**config.mk**
```make
export PLATFORM = ihp-sg13g2
export DESIGN_NAME = lkp_req_scheduler
export DESIGN_NICKNAME = d
export VERILOG_FILES = /design/src/rtl/lkp_req_scheduler.sv
export SDC_FILE = /design/constraint.sdc
export NUM_CORES = 1
export LEC_CHECK = 0
export BUFFER_PORTS_ARGS = -buffer_cell sg13g2_buf_2
export CORE_ASPECT_RATIO = 1.5
export CORE_UTILIZATION = 43
export CTS_CLUSTER_SIZE = 6
export DETAILED_ROUTE_END_ITERATION = 10
export PLACE_DENSITY = 0.78
export REMOVE_ABC_BUFFERS = 1
export SYNTH_ARGS = -nofsm -noshare
export SYNTH_HDL_FRONTEND = slang
export SYNTH_SLANG_ARGS = --single-unit
```
**constraint.sdc**
```tcl
create_clock -name clk -period 0.8 [get_ports clk]
set_input_delay 0.12 -clock clk [delete_from_list [all_inputs] [get_ports clk]]
set_output_delay 0.12 -clock clk [all_outputs]
set_load 0.005 [all_outputs]
```
**src/rtl/lkp_req_scheduler.sv**
```systemverilog
// Round-robin sharing of the module-A lookup port among bank_num banks; IDs tagged {local_id, bank}.
// Latency: 1 cycle request (registered stage), 1 cycle response demux; stage holds until a2c_lkp_rdy.
// Build option LKP_SCHED_CREDIT_EN: per-bank outstanding-lookup credits and underflow error flag.
module lkp_req_scheduler #(
  parameter int bank_num      = 2,
  parameter int info_length   = 20,
  parameter int result_length = 20,
  parameter int req_width     = 10,
  parameter int credit_max    = 8
) (
  input  logic                                 clk,
  input  logic                                 rst,
  input  logic [bank_num-1:0]                  bank_req_vld,
  input  logic [bank_num*info_length-1:0]      bank_req_info,
  input  logic [bank_num*(req_width-$clog2(bank_num))-1:0] bank_req_id,
  output logic [bank_num-1:0]                  bank_req_rdy,
  output logic                                 c2a_lkp_vld,
  output logic [info_length-1:0]               c2a_lkp_info,
  output logic [req_width-1:0]                 c2a_lkp_req_id,
  input  logic                                 a2c_lkp_rdy,
  input  logic                                 a2c_lkp_rsp_vld,
  input  logic [req_width-1:0]                 a2c_lkp_rsp_id,
  input  logic [result_length-1:0]             a2c_lkp_rslt,
  output logic [bank_num-1:0]                  bank_rsp_vld,
  output logic [req_width-$clog2(bank_num)-1:0] bank_rsp_id,
  output logic [result_length-1:0]             bank_rsp_rslt,
  output logic                                 lkp_rsp_err
);

  localparam int bw    = $clog2(bank_num);
  localparam int lid_w = req_width - bw;

  logic [bw-1:0]       ptr;
  logic [bank_num-1:0] elig;
  logic [bank_num-1:0] gnt_vec;
  logic [bank_num-1:0] rsp_vec;
  logic [bw-1:0]       gnt_idx;
  logic [bw-1:0]       idx;
  logic                gnt_found;
  logic                stage_free;
  logic                gnt;
  logic [bw-1:0]       rsp_bank;

  assign stage_free = !c2a_lkp_vld || a2c_lkp_rdy;
  assign rsp_bank   = a2c_lkp_rsp_id[bw-1:0];

`ifdef LKP_SCHED_CREDIT_EN
  localparam int cw = $clog2(credit_max + 1);

  logic [cw-1:0] cnt [bank_num];
  logic          err_q;

  always_comb begin
    elig = '0;
    for (int i = 0; i < bank_num; i++)
      elig[i] = bank_req_vld[i] && (cnt[i] < cw'(credit_max));
  end

  // Grant and response on the same bank cancel; a response with no credit out is an underflow.
  always_ff @(posedge clk or negedge rst) begin
    if (!rst) begin
      for (int i = 0; i < bank_num; i++) cnt[i] <= '0;
      err_q <= 1'b0;
    end else begin
      for (int i = 0; i < bank_num; i++) begin
        if (gnt_vec[i] && !rsp_vec[i]) begin
          cnt[i] <= cnt[i] + cw'(1);
        end else if (rsp_vec[i] && !gnt_vec[i]) begin
          if (cnt[i] == '0) err_q <= 1'b1;
          else              cnt[i] <= cnt[i] - cw'(1);
        end
      end
    end
  end

  assign lkp_rsp_err = err_q;
`else
  assign elig        = bank_req_vld;
  assign lkp_rsp_err = 1'b0;
`endif

  // First eligible bank at or after ptr, wrapping.
  always_comb begin
    gnt_found = 1'b0;
    gnt_idx   = '0;
    idx       = '0;
    for (int k = 0; k < bank_num; k++) begin
      idx = ptr + k[bw-1:0];
      if (!gnt_found && elig[idx]) begin
        gnt_found = 1'b1;
        gnt_idx   = idx;
      end
    end
  end

  assign gnt = stage_free && gnt_found;

  always_comb begin
    gnt_vec = '0;
    if (gnt) gnt_vec[gnt_idx] = 1'b1;
  end

  always_comb begin
    rsp_vec = '0;
    if (a2c_lkp_rsp_vld) rsp_vec[rsp_bank] = 1'b1;
  end

  assign bank_req_rdy = gnt_vec;

  always_ff @(posedge clk or negedge rst) begin
    if (!rst) begin
      c2a_lkp_vld    <= 1'b0;
      c2a_lkp_info   <= '0;
      c2a_lkp_req_id <= '0;
      ptr            <= '0;
    end else if (gnt) begin
      c2a_lkp_vld    <= 1'b1;
      c2a_lkp_info   <= bank_req_info[gnt_idx*info_length +: info_length];
      c2a_lkp_req_id <= {bank_req_id[gnt_idx*lid_w +: lid_w], gnt_idx};
      ptr            <= gnt_idx + bw'(1);
    end else if (a2c_lkp_rdy) begin
      c2a_lkp_vld    <= 1'b0;
    end
  end

  always_ff @(posedge clk or negedge rst) begin
    if (!rst) begin
      bank_rsp_vld  <= '0;
      bank_rsp_id   <= '0;
      bank_rsp_rslt <= '0;
    end else begin
      bank_rsp_vld <= rsp_vec;
      if (a2c_lkp_rsp_vld) begin
        bank_rsp_id   <= a2c_lkp_rsp_id[req_width-1:bw];
        bank_rsp_rslt <= a2c_lkp_rslt;
      end
    end
  end

endmodule
```
* Word level (Yosys, flattened, before mapping)
Index checks and enable logic that the tools add are counted.
** Storage, ports and cells
- Register bits :: 63
** Operators by class
- Add/sub/neg operators :: 2
- Multiply operators :: 2
- Order comparisons :: 6
- Shift-type cells :: 2
- Multiplexer cells :: 16
- Reduce and logical (&&, ||, !) cells :: 8
** Operators by type and width (count)
- variable part select 40 x 7 -> 20 bit :: 1
- variable part select 18 x 6 -> 9 bit :: 1
- 2-to-1 mux 1 bit :: 12
- < comparator 1 x 2 -> 1 bit (second input constant) :: 4
- multiplier 1 x 4 -> 5 bit (second input constant) :: 1
- logical AND 1 bit :: 4
- multiplier 1 x 3 -> 4 bit (second input constant) :: 1
- 2-to-1 mux 2 bit :: 2
- adder 1 bit (second input constant) :: 2
- demux 1 bit (select 1 bit) :: 2
- >= comparator 1 bit (second input constant) :: 2
- logical NOT 1 bit :: 2
- nonzero test 2 bit :: 1
- logical OR 1 bit :: 1

* Longest topological paths before layout
Gate-level depths: netlist of the first run.
- Word-level depth :: 11
- Mapped depth :: 5
- Mapped depth without buffers :: 3

* Worst setup path after synthesis of the first run
OpenSTA, ideal clock, no wires.
- Kind :: reg2reg
- From :: reg c2a_lkp_vld
- To :: reg ptr
- Library setup time :: 0.119 ns
- Arrival :: 0.617 ns
- Required time :: 0.681 ns
- Slack :: 0.064 ns
- Stages on the path, launching flop included :: 6
- Buffers on the path :: 2
- Cell sequence :: dfrbpq_1 nand2b_1 buf_8 buf_8 and3_2 a21o_1
** On the way
- Cells in the longest elaborated chain, start to end :: 3
** Ends and longest elaborated chain
- start: declaration :: RTL line 17 : output logic c2a_lkp_vld,
- start signal: assignment :: RTL line 112 : c2a_lkp_vld <= 1'b0;
- start signal: assignment :: RTL line 117 : c2a_lkp_vld <= 1'b1;
- start signal: assignment :: RTL line 122 : c2a_lkp_vld <= 1'b0;
- logical NOT 1 bit :: RTL line 44 : assign stage_free = !c2a_lkp_vld || a2c_lkp_rdy;
- logical OR 1 bit :: RTL line 44
- logical AND 1 bit :: RTL line 96 : assign gnt = stage_free && gnt_found;
- end signal: assignment :: RTL line 120 : ptr <= gnt_idx + bw'(1);
- end: declaration :: RTL line 33 : logic [bw-1:0] ptr;
Every way passes these cells.
A chain may end at the register's enable or synchronous reset.

* Worst setup path in the final report of the first run
- From :: reg c2a_lkp_vld
- To :: reg c2a_lkp_info[2]
** On the way
- Cells in the longest elaborated chain, start to end :: 3
** Ends and longest elaborated chain
- logical NOT 1 bit :: RTL line 44
- logical OR 1 bit :: RTL line 44
- logical AND 1 bit :: RTL line 96
- end signal: assignment :: RTL line 118 : c2a_lkp_info <= bank_req_info[gnt_idx*info_length +: info_length];
- end: declaration :: RTL line 18 : output logic [info_length-1:0] c2a_lkp_info,
Every way passes these cells.

==> impl_results.rst, run 1 <==
.. list-table::
   :header-rows: 1

   * - Metric
     - Value
   * - Maximum vdd ir drop
     - 13.5 mV
   * - Worst endpoint data arrival time
     - 1210 ps
   * - Wire length of the first global-routing pass
     - 29.4 mm
   * - Inserted Clock Buffers
     - 17
   * - I/O Pins
     - 159
   * - Final hold violations
     - 0
   * - Iter 0 DRT Violations
     - 380
   * - Metal2 Usage GRT
     - 35.9%
   * - Final GP Congestion
     - 0.525
   * - Net Sw Frac
     - 21.0%
   * - Metal4 Usage GRT
     - 2.28%
   * - Leakage power total
     - 289 nW
   * - DRC viols
     - 0
   * - Min-Delay Path Depth
     - 3
   * - Vias
     - 3760
   * - Seq/Total Area, Yosys
     - 58.6%
   * - Metal3 usage in global routing
     - 17.2%
   * - Standard cell area after detailed placement
     - 7190 µm²
   * - Number of antenna diodes
     - 0
   * - Maximum operating frequency
     - 989 MHz
   * - Root Buffer Master
     - sg13g2_buf_4
   * - Average routed wire per standard cell
     - 39.9 µm
   * - Final Net Count
     - 643
   * - Layout Area Growth over Synthesis
     - 74.6%
   * - Run status
     - finished, violations left
   * - Width of the die
     - 125 µm
   * - PnR worst setup slack
     - -211 ps
   * - Total number of tap cells
     - 0
   * - Average cell area after synthesis
     - 20.8 µm²
   * - Layout filler cell count
     - 377
   * - Number of library cell types mapped by synthesis
     - 21
   * - Setup repair after global routing missed its margin
     - yes
   * - HPWL after DPL
     - 12.0 mm
   * - Share of power burned in combinational logic
     - 18.8%
   * - Violations in the final reports
     - fanout limit, setup timing
   * - Gr ovfl total
     - 0
   * - Starting utilization of the core area
     - 44.4%
   * - TritonCTS sink count
     - 63
   * - Cell-internal power
     - 7.20 mW
   * - Net switching power figure
     - 1.92 mW
   * - Y dimension of the die
     - 171 µm
   * - Floorplan Core Area
     - 11900 µm²
   * - Max cap viols
     - 0
   * - Total Routed Length
     - 21.8 mm
   * - Nature of the critical path startpoint
     - flip-flop
   * - H-tree level count
     - 4
   * - TritonCTS clock tree
     - done
   * - Final std cell area, no fill
     - 9200 µm²
   * - Path category of the worst min-delay check
     - input pin to flip-flop
   * - Vias per std cell
     - 6.86
   * - Most used routing layer
     - Metal2
   * - Maximum clock skew at final layout
     - 6.17 ps
   * - Slew headroom
     - 91.1%
   * - Number of instances in the synthesized netlist
     - 254
   * - PwrDens
     - 990 nW/µm²
   * - Flop pwr share
     - 53.4%
   * - Place WS
     - -63.3 ps
   * - Number of buffer cells added on primary ports
     - 157
   * - Clock latency at the later pin of the worst-skew pair
     - 330 ps
   * - Yosys Warn Count
     - 1
   * - Clock transition at the register clock pins on the worst setup and hold paths after CTS
     - 30 ps
   * - Pin slew with the least headroom to its limit
     - 224 ps
   * - Setup-violating endpoint count in the final report
     - 34
   * - Data required time at the worst endpoint
     - 1000 ps
   * - Worst Reg-to-Reg Cells
     - 7
   * - Highest-count cells in the layout ignoring fill and taps
     - sg13g2_buf_2, sg13g2_dlygate4sd3_1, sg13g2_dfrbpq_1, sg13g2_nand4_1, sg13g2_buf_8
   * - Number of routed nets with antenna violations
     - 0
   * - Final cycle utilization of the critical path
     - 126%
   * - Buffers from clock root to sink, at most
     - 2
   * - Combined area of all synthesized cells
     - 5270 µm²
   * - Share of cells above drive strength 1
     - 41.2%
   * - All-Layer GR Usage
     - 13.1%
   * - Time the worst path needs with I/O delays and setup
     - 1010 ps
   * - DIE AREA
     - 21400 µm²
   * - Share of total power in the clock network
     - 27.7%
   * - Most frequent standard cell in the layout excluding fill and tap cells
     - sg13g2_buf_2
   * - Number of max-fanout violations in the final report
     - 1
   * - Vias in the first global route
     - 3553
   * - Kind of end point of the critical path
     - flip-flop
   * - Number of register bits inferred by synthesis
     - 63
   * - Number of antenna violations at the first check in global routing
     - 0
   * - Max Slew Vio Count
     - 0
   * - Pin count of the biggest net entering global routing
     - 17
   * - Drt pass-1 iters
     - 4
   * - Critical Path Fanout Max
     - 8
   * - Worst Setup Path Type
     - flip-flop to flip-flop
   * - Std-Cell Rows
     - 35
==> cell type report <==
class / instances / area (µm²) / share of cell area, %
multi-input cells: 158 / 1830 / 19.9
flip-flops and latches: 63 / 3090 / 33.6
clock inverters: 1 / 5.44 / 0.0591
repair buffers: 308 / 3870 / 42.1
clock buffers: 17 / 392 / 4.26
tie cells: 1 / 7.26 / 0.0788
==> synthesized netlist by cell type <==
| cell type | instances | area [µm²] |
|---|---|---|
| sg13g2_a21o_1 | 2 | 25.4 |
| sg13g2_and2_1 | 1 | 9.07 |
| sg13g2_and3_2 | 2 | 25.4 |
| sg13g2_buf_1 | 7 | 50.8 |
| sg13g2_buf_2 | 15 | 136 |
| sg13g2_buf_4 | 8 | 116 |
| sg13g2_buf_8 | 2 | 47.2 |
| sg13g2_dfrbpq_1 | 63 | 3090 |
| sg13g2_mux2_1 | 29 | 526 |
| sg13g2_nand2_1 | 1 | 7.26 |
| sg13g2_nand2_2 | 1 | 10.9 |
| sg13g2_nand2b_1 | 1 | 9.07 |
| sg13g2_nand2b_2 | 1 | 14.5 |
| sg13g2_nand3_1 | 29 | 263 |
| sg13g2_nand4_1 | 58 | 631 |
| sg13g2_nor2_2 | 1 | 10.9 |
| sg13g2_nor2b_1 | 1 | 9.07 |
| sg13g2_nor2b_2 | 1 | 12.7 |
| sg13g2_o21ai_1 | 29 | 263 |
| sg13g2_or2_1 | 1 | 9.07 |
| sg13g2_tielo | 1 | 7.26 |
==> repair_timing <==
item	in CTS	in global routing
pin swaps	19	32
gates resized for setup	17	15
hold buffers	68	5
endpoints found under the hold margin	54	5
setup buffers	13	6
endpoints found under the setup margin	23	37
==> path summary, 6_finish.rpt <==
path | startpoint | end | slack [ps]
max in group asynchronous | rst | c2a_lkp_info[10] | 420
max reg2reg | c2a_lkp_vld | c2a_lkp_info[2] | -210
min | bank_req_info[4] | c2a_lkp_info[4] | 9
min in group asynchronous | rst | c2a_lkp_info[14] | 80
max | c2a_lkp_vld | c2a_lkp_info[2] | -210
min reg2reg | c2a_lkp_req_id[0] | c2a_lkp_req_id[0] | 310
==> per-stage QoR <==
step	std cells	power [mW]	utilization (%)	hold WS, ps	TNS (ps)
floorplan	222	5.19	-	173	-19400
global placement	442	6.04	60.5	239	-265
detailed placement	442	6.08	60.5	245	-583
CTS	538	8.74	74.8	1.56	-2240
global route	548	9.37	77.5	-0.222	-5520
finish	548	9.12	77.5	8.78	-4280
==> registers in the layout, summed over array words and instances, names as in the netlist <==
| signal | flops |
|---|---|
| bank_rsp_vld | 2 |
| ptr | 1 |
| bank_rsp_rslt | 20 |
| bank_rsp_id | 9 |
| c2a_lkp_req_id | 10 |
| c2a_lkp_vld | 1 |
| c2a_lkp_info | 20 |
==> cells by family after synthesis <==
| group | count (synthesis) | synth area share, % |
|---|---|---|
| and+or+nand+nor | 98 | 19.2 |
| DFF | 63 | 58.6 |
| buffers and inverters | 32 | 6.64 |
| AOI/OAI and AO/OA | 31 | 5.47 |
| muxes | 29 | 9.98 |
| other | 1 | 0.138 |
==> routing by layer <==
layer / wire length, µm / part of all wire (%) / up-vias
Metal1: - / - / 1600
Metal2: 10600 / 49 / 1811
Metal3: 8530 / 39 / 339
Metal4: 2620 / 12 / 10
Metal5: 49 / 0.22 / -
==> power by group through the flow <==
stage	logic, mW	clock network (mW)	registers [mW]
after floorplan	0.340	0	4.85
after global placement	1.19	0	4.84
after detailed placement	1.22	0	4.86
after CTS	1.50	2.41	4.83
after global routing	1.81	2.67	4.89
final	1.72	2.53	4.87
==> worst max-delay path: stages, from the launching register on <==
cell             delay, ps
sg13g2_dfrbpq_2        190
sg13g2_nand2b_2         50
sg13g2_buf_1            80
sg13g2_buf_2           100
sg13g2_buf_16           90
sg13g2_buf_16           80
sg13g2_nand4_1         180
sg13g2_nand3_1         110
No activity file was read; power rests on OpenSTA's default activity.
==> run 2: changes to the inputs <==
CORE_UTILIZATION = 47   (was 43)
PLACE_DENSITY = 0.81   (was 0.78)
clock period = 1.1 ns   (was 0.8 ns; I/O delays follow)
==> impl_results.rst, run 2 (synthesized netlist as in run 1, its figures left out) <==
.. list-table::
   :header-rows: 1

   * - Metric
     - Value
   * - Run status
     - finished, violations left (unchanged)
   * - Violations in the final reports
     - fanout limit (was fanout limit, setup timing)
   * - Slowest stage cell, crit path
     - sg13g2_dfrbpq_2 (unchanged)
   * - Pin slew with the least headroom to its limit
     - 232 ps (was 224 ps)
   * - Sequential cell area
     - 3090 µm² (about the same)
   * - Maximum vdd ir drop
     - 6.70 mV (was 13.5 mV)
   * - Std-Cell Rows
     - 33 (was 35)
   * - Pin count of the biggest net entering global routing
     - 17 (unchanged)
   * - Max cap viols
     - 0 (unchanged)
   * - Number of antenna diodes
     - 0 (unchanged)
   * - HPWL after DPL
     - 11.4 mm (was 12.0 mm)
   * - Root Buffer Master
     - sg13g2_buf_4 (unchanged)
   * - Time the worst path needs with I/O delays and setup
     - 1040 ps
   * - Setup-violating endpoint count in the final report
     - 0 (was 34)
   * - Dpl cells
     - 430 (was 442)
   * - Iter 0 DRT Violations
     - 198 (was 380)
   * - Number of buffer cells added on primary ports
     - 157 (unchanged)
   * - I/O Pins
     - 159 (unchanged)
   * - Post-Layout Cell Count
     - 453 (was 548)
   * - Nature of the critical path startpoint
     - flip-flop (unchanged)
   * - Inserted Clock Buffers
     - 17 (unchanged)
   * - Width of the die
     - 121 µm (was 125 µm)
   * - Start point of the worst min-delay path
     - bank_req_id[9] (was bank_req_info[4])
   * - Floorplan Core Area
     - 10700 µm² (was 11900 µm²)
   * - Wire length of the first global-routing pass
     - 21.3 mm (was 29.4 mm)
   * - Kind of end point of the critical path
     - output pin (was flip-flop)
   * - Worst Setup Path Type
     - flip-flop to output pin (was flip-flop to flip-flop)
   * - Vias
     - 2850 (was 3760)
   * - Data required time at the worst endpoint
     - 940 ps (was 1000 ps)
   * - Number of max-fanout violations in the final report
     - 1 (unchanged)
   * - Average routed wire per standard cell
     - 31.7 µm (was 39.9 µm)
   * - Final Net Count
     - 548 (was 643)
   * - Total Routed Length
     - 14.4 mm (was 21.8 mm)
   * - Gr ovfl total
     - 0 (unchanged)
   * - Most frequent standard cell in the layout excluding fill and tap cells
     - sg13g2_buf_2 (unchanged)
   * - Path category of the worst min-delay check
     - input pin to flip-flop (unchanged)
   * - H-tree level count
     - 4 (unchanged)
   * - Drt pass-1 iters
     - 4 (unchanged)
   * - Number of routed nets with antenna violations
     - 0 (unchanged)
   * - Place WS
     - 124 ps (was -63.3 ps)
   * - Final cycle utilization of the critical path
     - 94.4%
   * - Slew headroom
     - 90.8% (was 91.1%)
   * - Layout Area Growth over Synthesis
     - 37.2% (was 74.6%)
   * - Startpoint of the most critical register-to-register path
     - c2a_lkp_vld (unchanged)
   * - Setup repair after global routing missed its margin
     - no (was yes)
   * - Share of cells above drive strength 1
     - 42.2% (was 41.2%)
   * - All-Layer GR Usage
     - 9.69% (was 13.1%)
   * - Leakage power total
     - 276 nW (was 289 nW)
   * - Max Slew Vio Count
     - 0 (unchanged)
   * - Final Total Pwr
     - 6.00 mW (was 9.12 mW)
   * - Y dimension of the die
     - 165 µm (was 171 µm)
   * - PnR worst setup slack
     - 61.9 ps (was -211 ps)
   * - Highest-count cells in the layout ignoring fill and taps
     - sg13g2_buf_2, sg13g2_dfrbpq_1, sg13g2_nand4_1, sg13g2_buf_1 (was sg13g2_buf_2, sg13g2_dlygate4sd3_1, sg13g2_dfrbpq_1, sg13g2_nand4_1, sg13g2_buf_8)
   * - Final std cell area, no fill
     - 7230 µm² (was 9200 µm²)
   * - Clock transition at the register clock pins on the worst setup and hold paths after CTS
     - 30 ps (about the same)
   * - TritonCTS clock tree
     - done (unchanged)
   * - Buffers from clock root to sink, at most
     - 2 (unchanged)
   * - Multi-input gate area in the final layout
     - 1830 µm² (unchanged)
   * - Critical Path Fanout Max
     - 3 (was 8)
   * - Starting utilization of the core area
     - 49.2% (was 44.4%)
   * - Setup crit start
     - c2a_lkp_vld (unchanged)
   * - Clock latency at the later pin of the worst-skew pair
     - 320 ps (was 330 ps)
   * - Maximum operating frequency
     - 963 MHz
   * - Layout filler cell count
     - 507 (was 377)
   * - Final hold violations
     - 0 (unchanged)
   * - Largest registers in the final layout
     - bank_rsp_rslt x20, c2a_lkp_info x20, c2a_lkp_req_id x10 (unchanged)
   * - Final GP Congestion
     - 0.524 (was 0.525)
   * - Crit path largest cell delay
     - 190 ps (about the same)
   * - Standard cell area after detailed placement
     - 6780 µm² (was 7190 µm²)
   * - Vias per std cell
     - 6.29 (was 6.86)
   * - Total number of tap cells
     - 0 (unchanged)
   * - TritonCTS sink count
     - 63 (unchanged)
   * - Number of antenna violations at the first check in global routing
     - 0 (unchanged)
   * - Worst endpoint data arrival time
     - 870 ps (was 1210 ps)
   * - DIE AREA
     - 20000 µm² (was 21400 µm²)
   * - DRC viols
     - 0 (unchanged)
   * - PwrDens
     - 830 nW/µm² (was 990 nW/µm²)
   * - Maximum clock skew at final layout
     - 2.37 ps (was 6.17 ps)
   * - Vias in the first global route
     - 2914 (was 3553)
   * - Crit path cell chain
     - nand2b_2 -> buf_8 -> and3_2 -> buf_2 (was nand2b_2 -> buf_1 -> buf_2 -> buf_16 -> buf_16 -> nand4_1 -> nand3_1)
run 2: cell count changes in the layout (fill, tap and decap cells not counted), sizes merged:
cell	before	now
buf	252	229
dlygate4sd3	73	1
run 2: final timing paths:
| check | end | slack [ps] | depth (start not counted) |
|---|---|---|---|
| max in group asynchronous | bank_rsp_rslt[11] | 670 | 3 |
| setup / recovery | bank_req_rdy[0] | 60 | 4 |
| min in group asynchronous | c2a_lkp_vld | 60 | 1 |
| hold reg to reg | c2a_lkp_req_id[0] | 310 | 1 |
| setup reg to reg | c2a_lkp_info[9] | 120 | 6 |
| hold / removal | c2a_lkp_req_id[1] | 30 | 3 |
run 2: metal layers:
metal	wire length [µm]	global-route usage, %	part of all wire, %	up-vias
Metal4	912	0.464	6.3	2
Metal5	43	0	0.30	-
Metal2	7460	25.8	52	1309
Metal1	-	-	-	1411
Metal3	5950	13.8	41	128
run 2: critical path: cells and delay by family (launching register included):
| kind | cells | cell delay (ps) |
|---|---|---|
| flip-flops | 1 | 190 |
| buffers and inverters | 2 | 170 |
| AND/OR/NAND/NOR | 2 | 200 |
run 2: stage by stage:
stage	hold WS (ps)	utilization (%)	setup TNS, ps
after floorplan	218	-	-9290
final	31.4	67.5	0
after global routing	8.14	67.5	0
after global placement	282	63.2	0
after detailed placement	289	63.2	0
after CTS	17.9	67.2	0
run 2: power by group:
| group | switching (mW) | internal, mW | total (mW) |
|---|---|---|---|
| logic | 0.381 | 0.423 | 0.804 |
| registers | 0.101 | 3.41 | 3.51 |
| clock network | 0.591 | 1.09 | 1.68 |
run 2: layout make-up:
cell class | count | area share (%)
clock buffer | 17 | 5.42
clock inverter | 1 | 0.0753
multi-input combinational | 158 | 25.3
sequential | 63 | 42.7
tie | 1 | 0.100
timing repair buffer | 213 | 26.3
run 2: timing repair:
action / CTS / global route
gates resized for setup: 0 / 3
endpoints found under the hold margin: 1 / 0
setup buffers: 2 / 2
setup endpoints to repair: 2 / 2
hold buffers: 1 / 0
